--- config.mk ---
export PLATFORM = ihp-sg13g2
export DESIGN_NAME = uart_cmd_master
export DESIGN_NICKNAME = d
export VERILOG_FILES = /design/src/rtl/uart_cmd_pkg.sv /design/src/rtl/uart_cmd_master.sv
export SDC_FILE = /design/constraint.sdc
export NUM_CORES = 1
export LEC_CHECK = 0
export BUFFER_PORTS_ARGS = -buffer_cell sg13g2_buf_2
export CELL_PAD_IN_SITES_DETAIL_PLACEMENT = 1
export CELL_PAD_IN_SITES_GLOBAL_PLACEMENT = 1
export CORE_MARGIN = 24
export CORE_UTILIZATION = 47
export CTS_BUF_LIST = sg13g2_buf_16
export DETAILED_ROUTE_END_ITERATION = 7
export PLACE_DENSITY_LB_ADDON = 0.1
export SYNTH_ARGS = -nofsm -noshare
export SYNTH_HDL_FRONTEND = slang
export SYNTH_SLANG_ARGS = --single-unit
--- constraint.sdc ---
create_clock -name clk -period 2.1 [get_ports clk]
set_input_delay 0.105 -clock clk [delete_from_list [all_inputs] [get_ports clk]]
set_output_delay 0.105 -clock clk [all_outputs]
set_load 0.03 [all_outputs]
--- src/rtl/uart_cmd_pkg.sv ---
// Shared definitions for the 6-byte UART command protocol (master and responder).
// Frames: request A5 cmd addr d0 d1 chk, response 5A status addr d0 d1 chk.
package uart_cmd_pkg;

  localparam logic [7:0] SOF_REQ = 8'hA5;
  localparam logic [7:0] SOF_RSP = 8'h5A;

  localparam logic [7:0] CMD_WR   = 8'h01;
  localparam logic [7:0] CMD_RD   = 8'h02;
  localparam logic [7:0] CMD_PING = 8'h03;

  localparam logic [7:0] ST_OK = 8'h00;
  localparam logic [7:0] ST_E1 = 8'h01;
  localparam logic [7:0] ST_E2 = 8'h02;
  localparam logic [7:0] ST_E3 = 8'h03;
  localparam logic [7:0] ST_E4 = 8'h04;

  localparam logic [1:0] RSP_ERR_OK      = 2'd0;
  localparam logic [1:0] RSP_ERR_TIMEOUT = 2'd1;
  localparam logic [1:0] RSP_ERR_BADCHK  = 2'd2;

  typedef enum logic [1:0] {
    S_IDLE     = 2'd0,
    S_SEND     = 2'd1,
    S_WAIT_RSP = 2'd2,
    S_DONE     = 2'd3
  } state_t;

  // Checksum over the first five bytes of either frame type.
  function automatic logic [7:0] frame_chk(input logic [7:0] b0, input logic [7:0] b1,
                                           input logic [7:0] b2, input logic [7:0] b3,
                                           input logic [7:0] b4);
    return b0 ^ b1 ^ b2 ^ b3 ^ b4;
  endfunction

endpackage

--- src/rtl/uart_cmd_master.sv ---
// Initiator end of the UART command protocol: serialises one request frame,
// then hunts for and validates the response frame under a timeout.
module uart_cmd_master
  import uart_cmd_pkg::*;
#(
  parameter int unsigned TIMEOUT_CYCLES = 100000,
  parameter int unsigned TO_W           = 24
) (
  input  logic        clk,
  input  logic        rst_n,
  input  logic        req_valid,
  output logic        req_ready,
  input  logic [7:0]  req_cmd,
  input  logic [7:0]  req_addr,
  input  logic [15:0] req_data,
  output logic        tx_valid,
  output logic [7:0]  tx_data,
  input  logic        tx_ready,
  input  logic        rx_valid,
  input  logic [7:0]  rx_data,
  output logic        rsp_valid,
  output logic [1:0]  rsp_err,
  output logic [7:0]  rsp_status,
  output logic [7:0]  rsp_addr,
  output logic [15:0] rsp_data,
  output logic        busy
);

  localparam logic [TO_W-1:0] TO_LIMIT = TO_W'(TIMEOUT_CYCLES);

  state_t           state_reg, state_next;
  logic [7:0]       cmd_reg, cmd_next;
  logic [7:0]       addr_reg, addr_next;
  logic [7:0]       d0_reg, d0_next;
  logic [7:0]       d1_reg, d1_next;
  logic [7:0]       chk_reg, chk_next;
  logic [2:0]       tx_idx_reg, tx_idx_next;
  logic [2:0]       rx_idx_reg, rx_idx_next;
  logic [7:0]       rx_xor_reg, rx_xor_next;
  logic [7:0]       rx_status_reg, rx_status_next;
  logic [7:0]       rx_addr_reg, rx_addr_next;
  logic [7:0]       rx_d0_reg, rx_d0_next;
  logic [7:0]       rx_d1_reg, rx_d1_next;
  logic [TO_W-1:0]  to_cnt_reg, to_cnt_next;
  logic [TO_W-1:0]  to_cnt_inc;
  logic [1:0]       rsp_err_reg, rsp_err_next;
  logic [7:0]       rsp_status_reg, rsp_status_next;
  logic [7:0]       rsp_addr_reg, rsp_addr_next;
  logic [15:0]      rsp_data_reg, rsp_data_next;

  assign to_cnt_inc = to_cnt_reg + TO_W'(1);

  always_ff @(posedge clk or negedge rst_n) begin
    if (!rst_n) begin
      state_reg      <= S_IDLE;
      cmd_reg        <= '0;
      addr_reg       <= '0;
      d0_reg         <= '0;
      d1_reg         <= '0;
      chk_reg        <= '0;
      tx_idx_reg     <= '0;
      rx_idx_reg     <= '0;
      rx_xor_reg     <= '0;
      rx_status_reg  <= '0;
      rx_addr_reg    <= '0;
      rx_d0_reg      <= '0;
      rx_d1_reg      <= '0;
      to_cnt_reg     <= '0;
      rsp_err_reg    <= '0;
      rsp_status_reg <= '0;
      rsp_addr_reg   <= '0;
      rsp_data_reg   <= '0;
    end else begin
      state_reg      <= state_next;
      cmd_reg        <= cmd_next;
      addr_reg       <= addr_next;
      d0_reg         <= d0_next;
      d1_reg         <= d1_next;
      chk_reg        <= chk_next;
      tx_idx_reg     <= tx_idx_next;
      rx_idx_reg     <= rx_idx_next;
      rx_xor_reg     <= rx_xor_next;
      rx_status_reg  <= rx_status_next;
      rx_addr_reg    <= rx_addr_next;
      rx_d0_reg      <= rx_d0_next;
      rx_d1_reg      <= rx_d1_next;
      to_cnt_reg     <= to_cnt_next;
      rsp_err_reg    <= rsp_err_next;
      rsp_status_reg <= rsp_status_next;
      rsp_addr_reg   <= rsp_addr_next;
      rsp_data_reg   <= rsp_data_next;
    end
  end

  always_comb begin
    state_next      = state_reg;
    cmd_next        = cmd_reg;
    addr_next       = addr_reg;
    d0_next         = d0_reg;
    d1_next         = d1_reg;
    chk_next        = chk_reg;
    tx_idx_next     = tx_idx_reg;
    rx_idx_next     = rx_idx_reg;
    rx_xor_next     = rx_xor_reg;
    rx_status_next  = rx_status_reg;
    rx_addr_next    = rx_addr_reg;
    rx_d0_next      = rx_d0_reg;
    rx_d1_next      = rx_d1_reg;
    to_cnt_next     = to_cnt_reg;
    rsp_err_next    = rsp_err_reg;
    rsp_status_next = rsp_status_reg;
    rsp_addr_next   = rsp_addr_reg;
    rsp_data_next   = rsp_data_reg;

    case (state_reg)
      S_IDLE: begin
        if (req_valid) begin
          cmd_next    = req_cmd;
          addr_next   = req_addr;
          d0_next     = req_data[7:0];
          d1_next     = req_data[15:8];
          chk_next    = frame_chk(SOF_REQ, req_cmd, req_addr, req_data[7:0], req_data[15:8]);
          tx_idx_next = '0;
          state_next  = S_SEND;
        end
      end

      S_SEND: begin
        if (tx_ready) begin
          if (tx_idx_reg == 3'd5) begin
            tx_idx_next = '0;
            rx_idx_next = '0;
            rx_xor_next = '0;
            to_cnt_next = '0;
            state_next  = S_WAIT_RSP;
          end else begin
            tx_idx_next = tx_idx_reg + 3'd1;
          end
        end
      end

      S_WAIT_RSP: begin
        to_cnt_next = to_cnt_inc;
        // The closing byte is evaluated ahead of the timeout so a frame finishing
        // on the deadline cycle still counts.
        if (rx_valid && (rx_idx_reg == 3'd5)) begin
          state_next = S_DONE;
          if (rx_data == rx_xor_reg) begin
            rsp_err_next    = RSP_ERR_OK;
            rsp_status_next = rx_status_reg;
            rsp_addr_next   = rx_addr_reg;
            rsp_data_next   = {rx_d1_reg, rx_d0_reg};
          end else begin
            rsp_err_next    = RSP_ERR_BADCHK;
            rsp_status_next = '0;
            rsp_addr_next   = '0;
            rsp_data_next   = '0;
          end
        end else begin
          if (rx_valid) begin
            if (rx_idx_reg == 3'd0) begin
              if (rx_data == SOF_RSP) begin
                rx_idx_next = 3'd1;
                rx_xor_next = rx_data;
              end
            end else begin
              case (rx_idx_reg)
                3'd1:    rx_status_next = rx_data;
                3'd2:    rx_addr_next   = rx_data;
                3'd3:    rx_d0_next     = rx_data;
                default: rx_d1_next     = rx_data;
              endcase
              rx_xor_next = rx_xor_reg ^ rx_data;
              rx_idx_next = rx_idx_reg + 3'd1;
            end
          end
          if (to_cnt_inc == TO_LIMIT) begin
            state_next      = S_DONE;
            rsp_err_next    = RSP_ERR_TIMEOUT;
            rsp_status_next = '0;
            rsp_addr_next   = '0;
            rsp_data_next   = '0;
          end
        end
      end

      S_DONE: begin
        state_next = S_IDLE;
      end

      default: begin
        state_next = S_IDLE;
      end
    endcase
  end

  always_comb begin
    tx_data = 8'h00;
    if (state_reg == S_SEND) begin
      case (tx_idx_reg)
        3'd0:    tx_data = SOF_REQ;
        3'd1:    tx_data = cmd_reg;
        3'd2:    tx_data = addr_reg;
        3'd3:    tx_data = d0_reg;
        3'd4:    tx_data = d1_reg;
        default: tx_data = chk_reg;
      endcase
    end
  end

  assign req_ready  = (state_reg == S_IDLE);
  assign busy       = (state_reg != S_IDLE);
  assign tx_valid   = (state_reg == S_SEND);
  assign rsp_valid  = (state_reg == S_DONE);
  assign rsp_err    = rsp_err_reg;
  assign rsp_status = rsp_status_reg;
  assign rsp_addr   = rsp_addr_reg;
  assign rsp_data   = rsp_data_reg;

endmodule
* Word-level counts from Yosys, hierarchy flattened
Cells that the tools add are included.
** Word-level totals
- Flip-flop bits (word level) :: 146
- Input bits :: 45
- Output and inout port bits :: 46
- Logic and storage cells :: 110
** Operators by class
- $add $sub $neg :: 3
- Equal/unequal tests :: 22
- Multiplexer cells :: 40
- Bitwise logic cells :: 8
- Reductions and logical operators :: 19
** Operator list (number)
- 8-bit 2-to-1 mux :: 12
- 16-bit 2-to-1 mux :: 3
- 24-bit 2-to-1 mux :: 2
- 24-bit one-hot mux with 2 select lines :: 1
- 8-bit one-hot mux with 5 select lines :: 1
- 8-bit XOR :: 4
- 3-bit 2-to-1 mux :: 9
- 24-bit by 1-bit adder with 24-bit output (second input constant) :: 1
- 24-bit by 17-bit == test with 1-bit output (second input constant) :: 1
- 5-bit AND reduction :: 4
- 2-bit 2-to-1 mux :: 8
- 8-bit one-hot mux with 2 select lines :: 1
- 3-bit by 2-bit == test with 1-bit output (second input constant) :: 4
- 3-bit one-hot mux with 2 select lines :: 2
- 3-bit == test (second input constant) :: 3
- 8-bit by 7-bit == test with 1-bit output (second input constant) :: 1
- 8-bit == test :: 1
- 2-bit one-hot mux with 4 select lines :: 1
- 2-bit nonzero test :: 4
- 3-bit by 1-bit adder with 3-bit output (second input constant) :: 2
- 3-bit by 1-bit == test with 1-bit output (second input constant) :: 2
- 3-bit logical NOT :: 2
- 2-bit != test (second input constant) :: 3
- 3-bit != test (second input constant) :: 2
- 12 further kinds :: 18

* Logic depth before layout (Yosys ltp)
Gate-level depths: netlist of the first run.
- Depth after elaboration :: 6
- Mapped depth :: 10
- Gate-level depth less buffers :: 7

* Worst setup path before layout of the first run
No wires, ideal clock.
- Kind :: register to register
- From :: register to_cnt_reg[8]
- To :: register rsp_addr_reg[0] (netlist: rsp_addr[0])
- Library setup time :: 0.122 ns
- Arrival :: 1.588 ns
- Required time :: 1.978 ns
- Setup slack :: 0.390 ns
- Stages on the path, launching flop included :: 11
- Buffers on the path :: 3
- Clock period less this slack :: 1.710 ns
- Cell sequence :: dfrbpq_1 -> buf_8 -> nand3_1 -> or2_1 -> buf_4 -> nor4_2 -> nand4_1 -> nor2b_1 -> nor4_2 -> buf_8 -> o21ai_1
** Between the ends
- Word-level cells in the longest chain between the ends :: 4
** Ends and longest elaborated chain
- start: declaration :: line uart_cmd_master.sv:44 : logic [TO_W-1:0] to_cnt_reg, to_cnt_next;
- start signal: assignment :: line uart_cmd_master.sv:87 : to_cnt_reg <= to_cnt_next;
- 24-bit by 1-bit adder with 24-bit output :: line uart_cmd_master.sv:51 : assign to_cnt_inc = to_cnt_reg + TO_W'(1);
- 24-bit by 17-bit == test with 1-bit output :: line uart_cmd_master.sv:177 : if (to_cnt_inc == TO_LIMIT) begin
- 2-bit nonzero test (no line)
- 2-bit AND reduction (no line)
- end signal: assignment :: line uart_cmd_master.sv:90 : rsp_addr_reg <= rsp_addr_next;
- end: declaration :: line uart_cmd_master.sv:48 : logic [7:0] rsp_addr_reg, rsp_addr_next;
No other way between the ends.
A chain may end at the register's enable or synchronous reset.

* Worst setup path in the final report of the first run
- From :: register to_cnt_reg[8]
- To :: register rsp_data_reg[6] (netlist: rsp_data[6])
** Between the ends
- Word-level cells in the longest chain between the ends :: 4
** Ends and longest elaborated chain
- 24-bit by 1-bit adder with 24-bit output :: line uart_cmd_master.sv:51
- 24-bit by 17-bit == test with 1-bit output :: line uart_cmd_master.sv:177
- 2-bit nonzero test (no line)
- 2-bit AND reduction (no line)
- end signal: assignment :: line uart_cmd_master.sv:91 : rsp_data_reg <= rsp_data_next;
- end: declaration :: line uart_cmd_master.sv:49 : logic [15:0] rsp_data_reg, rsp_data_next;
No other way between the ends.

==> results.txt, run 1 <==
# fillers: 1621
Syn Nets: 773
Die ar.: 46300 um2
first-pass GRT wire length: 43.6 mm
status: finished with violations
Synth area leaders: dfrbpq_1, mux2_1, o21ai_1
commonest non-fill, non-tap cell in the layout: dfrbpq_1
Max clock buf depth: 3
largest net degree at the start of global routing: 17
Reg2Reg Depth: 9
Final period util: 87.6%
Yosys top cell area share: 54.5%
max frequency: 544 MHz
power per cell area: 659 nW/um2
sequential fraction of the synthesis area: 54.5%
clock root buffer: buf_16
Max IR drop VDD: 0.0109 V
# rows: 43
max-fanout violation count: 1
Area growth syn-to-layout: 26.3%
Critical Path, Cell by Cell: nand3_1 > or2_1 > nor4_1 > mux2_1 > o21ai_1 > nor4_2 > buf_8 > buf_1 > o21ai_1
tap cell count: 0
Hold Path Class: in -> reg
most frequent cells in the layout: dfrbpq_1, nand2_1, o21ai_1, buf_2, buf_1
initial antenna violation count: 0
Leak: 710 nW
Final Slew Violations: 0
number of CTS-inserted buffers: 49
H-tree depth: 5
Die Width: 215 um
Detail Route Antenna Nets: 0
core box area: 27200 um2
Seq cells post-synth: 146
most used cell, CP: o21ai_1
Setup violations, final: 0
final setup skew: 14.4 ps
CP Capture Type: flop
Sw Share: 21.9%
Mapped Cells: 728
GP Congestion: 0.496
RSZ-0062 raised after global routing: false
Critical Path Source Type: flop
Sequential Power Share: 42.8%
global route overflow: 0
TritonRoute pass-1 iters: 4
Min Clock Period, post-route: 1840 ps
multi-input logic area: 5300 um2
synth unique cells: 29
Post-Route Setup TNS: 0 ps
DRC: 0
Via Count: 5919
P_int: 8.53 mW
fraction of layout cells with a size suffix above 1: 16.4%
slowest cell on the critical path: dfrbpq_1
Clk network pwr share: 42.2%
CTS clock-pin slew for the worst setup and hold paths: 20 ps
Via density: 6.44
Post-CTS Hold Buffers: 8
cell type with the largest total area after synthesis: dfrbpq_1
Hold Vio Cnt, Final: 0
MaxCap Viol Count: 0
Port-buffer cells: 90
Avg WL per Cell: 30.9 um
# Post-CTS Setup Buffers: 0
CTS resizes: 0
initial core utilization: 48.4%
clock sink count: 146
Net Sw Power: 2.39 mW
ant diodes: 0
max reg flops: 24
hold slack: 27.7 ps
failing checks: max-fanout violations
syn avg cell area: 18.0 um2
Detailed Place HPWL: 20.7 mm
WP data required: 2250 ps
final net count: 952
mapped cell area: 13100 um2
Max stage delay on crit path: 240 ps
CP Buf/Inv Count: 2
final wirelength: 28.4 mm
Cells on Worst Hold Path: 2
Worst Max-Slew Pin Slew: 535 ps
latest clock arrival within the worst-skew pair: 300 ps
vias in the first global route: 6224
Die Y: 215 um
yosys warns: 1
total power: 10.9 mW
FF/Latch Area: 7150 um2
CP max FO: 8
First DRT Iteration DRCs: 257
Top Ports: 91
family with the most delay on the worst path: simple AND/OR/NAND/NOR gates
Worst slew margin: 78.7%
CTS tree: done
Combinational Power Share: 15.1%
Tot GR Track Use: 8.18%
critical setup path kind: reg -> reg
crit path DAT: 1990 ps
Levels on crit path: 9
[cell type report]
cell class	instances	area share, %
clock inverters	14	0.460
flip-flops and latches	146	43.1
clock buffers	49	13.4
repair buffers	189	10.3
inverters	21	0.690
multi-input cells	500	32.0
[power by group through the flow]
stage	logic [mW]	clock network, mW	registers [mW]
final	1.65	4.60	4.67
after global routing	1.82	4.77	4.72
after CTS	1.64	4.62	4.67
after detailed placement	1.60	0	4.69
after global placement	1.54	0	4.66
after floorplan	1.18	0	4.59
[metrics by stage]
| stage | std cells | worst slack (ps) | util, % | instance area, um2 |
|---|---|---|---|---|
| 6_report | 919 | 260 | 61.1 | 16600 |
| 5_1_grt | 919 | 110 | 61.1 | 16600 |
| 4_1_cts | 910 | 278 | 60.5 | 16400 |
| 3_5_place_dp | 839 | 299 | 51.6 | 14000 |
| 3_3_place_gp | 839 | 365 | 51.6 | 14000 |
| 2_1_floorplan | 728 | 390 | - | 13100 |
[cell families after synthesis]
logic type             count (synthesis)  share of synthesized area (%)
multiplexers                          65                           8.98
AND/OR/NAND/NOR                      247                           16.2
buffers and inverters                 82                           5.17
AO/OA/AOI/OAI                        157                           11.7
flip-flops                           146                           54.5
XOR/XNOR                              31                           3.43
[synth_stat cells, drive strengths merged]
| cell | count |
|---|---|
| o21ai | 94 |
| or4 | 4 |
| nor4 | 8 |
| a221oi | 8 |
| and2 | 12 |
| nand2 | 98 |
| mux2 | 65 |
| a22oi | 13 |
| and4 | 1 |
| a21o | 13 |
| dfrbpq | 146 |
| inv | 21 |
| a21oi | 29 |
| nor3 | 15 |
| nand3 | 22 |
| buf | 61 |
| xor2 | 8 |
| nand4 | 17 |
| xnor2 | 23 |
| nor2b | 21 |
| nor2 | 26 |
| nand2b | 22 |
| or2 | 1 |
[per-layer routing]
metal / GRT usage [%] / wire length (um) / up-vias
Metal5: 0 / 0 / -
Metal4: 0.0482 / 284 / 0
Metal3: 12.4 / 12200 / 64
Metal2: 21.3 / 16000 / 2857
Metal1: - / - / 2998
[worst paths after layout]
check	from	endpoint	slack [ps]
setup / recovery	to_cnt_reg[8]	rsp_data[6]	260
hold / removal	req_data[15]	d1_reg[7]	30
setup reg to reg	to_cnt_reg[8]	rsp_data[6]	260
hold reg to reg	rx_d0_reg[1]	rsp_data[1]	280
max in group asynchronous	rst_n	cmd_reg[2]	1310
min in group asynchronous	rst_n	rsp_data[8]	90
[worst reg2reg max path: cells and delay by family, from the launching register on]
kind | cells | stage delay (ps)
AND/OR/NAND/NOR | 4 | 780
AO/OA/AOI/OAI | 2 | 200
buffers and inverters | 2 | 320
flip-flops | 1 | 240
multiplexers | 1 | 160
Power figures use the tool's default switching activity.
==> inputs of run 2 (changes only) <==
--- a/config.mk
+++ b/config.mk
@@ -15,2 +15,3 @@
 export PLACE_DENSITY_LB_ADDON = 0.1
+export SKIP_LAST_GASP = 1
 export SYNTH_ARGS = -nofsm -noshare
==> constraint.sdc (replaced) <==
create_clock -name clk -period 2.1 [get_ports clk]
set_input_delay 0.63 -clock clk [delete_from_list [all_inputs] [get_ports clk]]
set_output_delay 0.63 -clock clk [all_outputs]
set_load 0.03 [all_outputs]
==> results.txt, run 2 (synthesis gave the netlist of run 1 again) <==
status: finished with violations
failing checks: max-fanout violations
hold slack: 285 ps (+258 ps)
Hold Vio Cnt, Final: 0 (unchanged)
Detailed Place HPWL: 21.0 mm (+1.5%)
Die Y: 215 um (unchanged)
Die Width: 215 um (unchanged)
Detail Route Antenna Nets: 0 (unchanged)
clock sink count: 146 (unchanged)
number of CTS-inserted buffers: 49 (unchanged)
tap cell count: 0 (unchanged)
First DRT Iteration DRCs: 212 (-18%)
final net count: 942 (-1.1%)
initial antenna violation count: 0 (unchanged)
fraction of layout cells with a size suffix above 1: 17.7% (+1.3 points)
Die ar.: 46300 um2 (unchanged)
global route overflow: 0 (unchanged)
core box area: 27200 um2 (unchanged)
clock root buffer: buf_16
Critical Path, Cell by Cell: buf_1 > buf_2 > nand2b_1 > a221oi_1 > a221oi_1 > nor2_1 > buf_2
CP max FO: 7 (-1)
H-tree depth: 5 (unchanged)
CP Buf/Inv Count: 3 (+1)
crit path DAT: 1380 ps (-610 ps)
critical setup path kind: reg -> out
slowest cell on the critical path: dfrbpq_1
ant diodes: 0 (unchanged)
Avg WL per Cell: 31.3 um (+1.3%)
max frequency: 498 MHz (-8.3%)
Final Slew Violations: 0 (unchanged)
CP Capture Type: output port
power per cell area: 665 nW/um2 (+0.93%)
MaxCap Viol Count: 0 (unchanged)
latest clock arrival within the worst-skew pair: 300 ps (about the same)
Clk network pwr share: 42.1% (about the same)
RSZ-0062 raised after global routing: false
largest net degree at the start of global routing: 17 (unchanged)
Min Clock Period, post-route: 2010 ps (+167 ps)
Worst slew margin: 83.5% (+4.8 points)
CTS tree: done
Area growth syn-to-layout: 25.0%
Via Count: 5923 (+0.068%)
total power: 10.9 mW (about the same)
P_int: 8.54 mW (about the same)
Sw Share: 21.8% (-0.080 points)
Final period util: 95.5% (+7.9 points)
final setup skew: 20.9 ps (+6.53 ps)
# rows: 43 (unchanged)
final core utilization: 60.5% (-0.59 points)
Hold Path Class: reg -> reg
# fillers: 1660 (+2.4%)
most frequent cells in the layout: dfrbpq_1, buf_2, nand2_1, o21ai_1, buf_1
Port-buffer cells: 90 (unchanged)
Worst Max-Slew Pin Slew: 414 ps (-121 ps)
Post-Route Setup TNS: 0 ps (unchanged)
# Post-CTS Setup Buffers: 0 (unchanged)
Leak: 714 nW (+0.58%)
CTS clock-pin slew for the worst setup and hold paths: 20 ps (about the same)
Setup violations, final: 0 (unchanged)
Max clock buf depth: 3 (unchanged)
initial core utilization: 48.4% (unchanged)
family with the most delay on the worst path: buffers and inverters
Net Sw Power: 2.38 mW (-0.40%)
GP Congestion: 0.491 (-1.0%)
Tot GR Track Use: 8.27% (+0.085 points)
TritonRoute pass-1 iters: 4 (unchanged)
first-pass GRT wire length: 44.2 mm (+1.4%)
Critical Path Source Type: flop
vias in the first global route: 6379 (+2.5%)
Combinational Power Share: 15.1% (about the same)
commonest non-fill, non-tap cell in the layout: dfrbpq_1
WP data required: 1470 ps (-780 ps)
Inst Count DP: 846 (+0.83%)
post-route insts no fill: 909 (-1.1%)
final wirelength: 28.5 mm (+0.19%)
Sequential Power Share: 42.8% (about the same)
Max IR drop VDD: 0.00866 V (-21%)
Via density: 6.52 (+1.2%)
Max stage delay on crit path: 230 ps (about the same)
DRC: 0 (unchanged)
Top Ports: 91 (unchanged)
max-fanout violation count: 1 (unchanged)
max reg flops: 24 (unchanged)
[run 2: worst min-delay path: cells and delay by family (launching register included)]
kind | cells | cell delay, ps
and+or+nand+nor | 1 | 40
DFF | 1 | 180
AOI/OAI and AO/OA | 1 | 40
[run 2: routing by layer]
metal / vias up / part of all wire [%] / wire length, um / track usage [%]
Metal5: - / 0 / 0 / 0
Metal3: 61 / 43 / 12200 / 12.7
Metal1: 2983 / - / - / -
Metal2: 2879 / 56 / 16000 / 21.2
Metal4: 0 / 1.1 / 302 / 0.0674
[run 2: repair_timing]
action / in CTS / in global routing
hold endpoints to repair: 0 / 0
hold buffers: 0 / 0
gates resized for setup: 0 / 3
endpoints found under the setup margin: 0 / 3
[run 2: final cells by class]
class | instances | area [um2] | area share (%)
inverters | 21 | 114 | 0.696
repair buffers | 179 | 1550 | 9.46
flip-flops and latches | 146 | 7150 | 43.6
multi-input cells | 500 | 5300 | 32.3
clock buffers | 49 | 2220 | 13.5
clock inverters | 14 | 76.2 | 0.464
[run 2: metrics by stage]
step | cell area, um2 | setup WS, ps
floorplan | 13100 | 243
global placement | 14100 | 129
detailed placement | 14100 | 62.2
CTS | 16400 | 62.5
global route | 16400 | 3.62
finish | 16400 | 93.8
[run 2: power groups by stage]
stage	clock (mW)	combinational (mW)	sequential, mW
floorplan	0	1.18	4.59
CTS	4.63	1.65	4.67
detailed placement	0	1.62	4.69
finish	4.60	1.65	4.67
global placement	0	1.55	4.67
global route	4.77	1.82	4.71
[run 2: worst paths after layout]
kind,cells after the start,start,endpoint,slack (ps)
worst max register to register,9,to_cnt_reg[8],rsp_data[6],290
worst min register to register,2,rx_status_reg[4],rsp_status[4],290
worst max-delay path,7,tx_idx_reg[2],tx_data[0],90
worst min-delay path,2,rx_status_reg[4],rsp_status[4],290
max in group asynchronous,3,rst_n,addr_reg[4],870
min in group asynchronous,2,rst_n,rx_addr_reg[0],740
==> inputs of run 3 (changes only) <==
- REMOVE_ABC_BUFFERS: default -> 1
==> results.txt, run 3 (synthesis gave the netlist of run 1 again) <==
tap cell count: 0 (unchanged)
vias in the first global route: 6486 (+1.7%)
# Post-CTS Setup Buffers: 0 (unchanged)
Inst Count DP: 845 (-0.12%)
Avg WL per Cell: 31.4 um (about the same)
Via density: 6.46 (-0.84%)
Area growth syn-to-layout: 25.2%
Die ar.: 46300 um2 (unchanged)
Worst slew margin: 84.9% (+1.4 points)
CTS clock-pin slew for the worst setup and hold paths: 20 ps (about the same)
final net count: 941 (-0.11%)
Setup violations, final: 0 (unchanged)
number of CTS-inserted buffers: 49 (unchanged)
RSZ-0062 raised after global routing: true
Via Count: 5867 (-0.95%)
clock sink count: 146 (unchanged)
H-tree depth: 5 (unchanged)
clock root buffer: buf_16
MaxCap Viol Count: 0 (unchanged)
crit path DAT: 1370 ps (about the same)
R2R Setup Slk: 250 ps (-40 ps)
critical setup path kind: reg -> out
Detailed Place HPWL: 20.9 mm (-0.65%)
Worst Hold Path EP: rsp_data[8]
Hold Vio Cnt, Final: 0 (unchanged)
status: finished with violations
initial antenna violation count: 0 (unchanged)
Detail Route Antenna Nets: 0 (unchanged)
most frequent cells in the layout: dfrbpq_1, buf_2, nand2_1, o21ai_1, buf_1
final wirelength: 28.5 mm (about the same)
first-pass GRT wire length: 44.5 mm (+0.78%)
Metal3 Wirelength: 12.2 mm (+0.35%)
Cells on Worst Hold Path: 2 (unchanged)
Die Width: 215 um (unchanged)
Top Ports: 91 (unchanged)
Max IR drop VDD: 0.00657 V (-24%)
GP Congestion: 0.488 (-0.55%)
initial core utilization: 48.4% (unchanged)
CP Capture Type: output port
Metal4 Wirelength: 463 um (+53%)
hold_sp: rx_d1_reg[0]
WP data required: 1470 ps (about the same)
core box area: 27200 um2 (unchanged)
Hold Path Class: reg -> reg
r2r endpoint: rsp_addr[3]
max-fanout violation count: 1 (unchanged)
Final Slew Violations: 0 (unchanged)
worst reg2reg startpoint: to_cnt_reg[5]
Max clock buf depth: 3 (unchanged)
failing checks: max-fanout violations
largest net degree at the start of global routing: 17 (unchanged)
final setup skew: 13.2 ps (-7.70 ps)
Port-buffer cells: 90 (unchanged)
PnR worst setup slack: 98.7 ps (+4.89 ps)
Critical Path Source Type: flop
Post-Route Setup TNS: 0 ps (unchanged)
# rows: 43 (unchanged)
WL Metal2: 15.8 mm (-1.3%)
max reg flops: 24 (unchanged)
Worst Max-Slew Pin Slew: 379 ps (-35.1 ps)
CTS tree: done
global route overflow: 0 (unchanged)
post-route insts no fill: 908 (-0.11%)
commonest non-fill, non-tap cell in the layout: dfrbpq_1
Leak: 716 nW (+0.22%)
Min Clock Period, post-route: 2000 ps (-4.89 ps)
Final period util: 95.3% (-0.23 points)
latest clock arrival within the worst-skew pair: 290 ps (about the same)
Tot GR Track Use: 8.33% (+0.061 points)
Post-Place Setup Slack: 146 ps (+83.9 ps)
Die Y: 215 um (unchanged)
TritonRoute pass-1 iters: 4 (unchanged)
fraction of layout cells with a size suffix above 1: 18.3% (+0.57 points)
total power: 10.9 mW (-0.18%)
First DRT Iteration DRCs: 303 (+43%)
ant diodes: 0 (unchanged)
DRC: 0 (unchanged)
CP max FO: 8 (+1)
Reg2Reg Depth: 9 (unchanged)
max frequency: 500 MHz (+0.24%)
power per cell area: 663 nW/um2 (-0.34%)
==> run 3: cell count changes in the layout (fill, tap and decap cells not counted) <==
cell   delta
buf_1     -6
buf_2     +2
buf_4     +2
buf_8     +1
==> run 3: power by group <==
part | internal (mW) | switching (mW)
clock | 3.39 | 1.19
sequential | 4.44 | 0.239
combinational | 0.692 | 0.944
total | 8.52 | 2.37
==> run 3: per-layer routing <==
| layer | up-vias | part of all wire, % | global-route usage (%) |
|---|---|---|---|
| Metal5 | - | 0 | 0 |
| Metal4 | 0 | 1.6 | 0.173 |
| Metal1 | 2969 | - | - |
| Metal3 | 89 | 43 | 12.7 |
| Metal2 | 2809 | 56 | 21.4 |
==> run 3: worst max-delay path, stage by stage, from the launching register on <==
cell	delay, ps
dfrbpq_1	270
nor2b_1	290
a22oi_1	130
nor2_1	100
a221oi_1	60
nor2_1	90
buf_2	140
==> run 3: worst max path at each step <==
stage                  startpoint          end  slack [ps]  depth (start not counted)
floorplan            state_reg[1]  rsp_addr[0]        -960                          6
global placement       rx_data[3]  rsp_data[1]         230                          9
detailed placement     rx_data[5]  rsp_addr[3]         150                          9
CTS                 tx_idx_reg[1]   tx_data[7]          50                          7
global route        tx_idx_reg[1]   tx_data[6]          -8                          6
finish              tx_idx_reg[1]   tx_data[6]         100                          6
==> run 3: layout make-up <==
class | count | area (um2)
Fill cell | 1651 | 10700
Sequential cell | 146 | 7150
Multi-Input combinational cell | 500 | 5300
Clock buffer | 49 | 2220
Timing Repair Buffer | 178 | 1580
Inverter | 21 | 114
Clock inverter | 14 | 76.2
==> run 3: timing repair <==
action	4_1_cts	5_1_grt
resized for setup	0	3
hold buffers	0	0
endpoints found under the setup margin	0	4
==> run 3: stage by stage <==
step | util, % | area [um2] | hold slack [ps]
2_1_floorplan | - | 12600 | 262
3_3_place_gp | 52.1 | 14100 | 277
3_5_place_dp | 52.1 | 14100 | 281
4_1_cts | 60.6 | 16400 | 257
5_1_grt | 60.6 | 16400 | 277
6_report | 60.6 | 16400 | 276
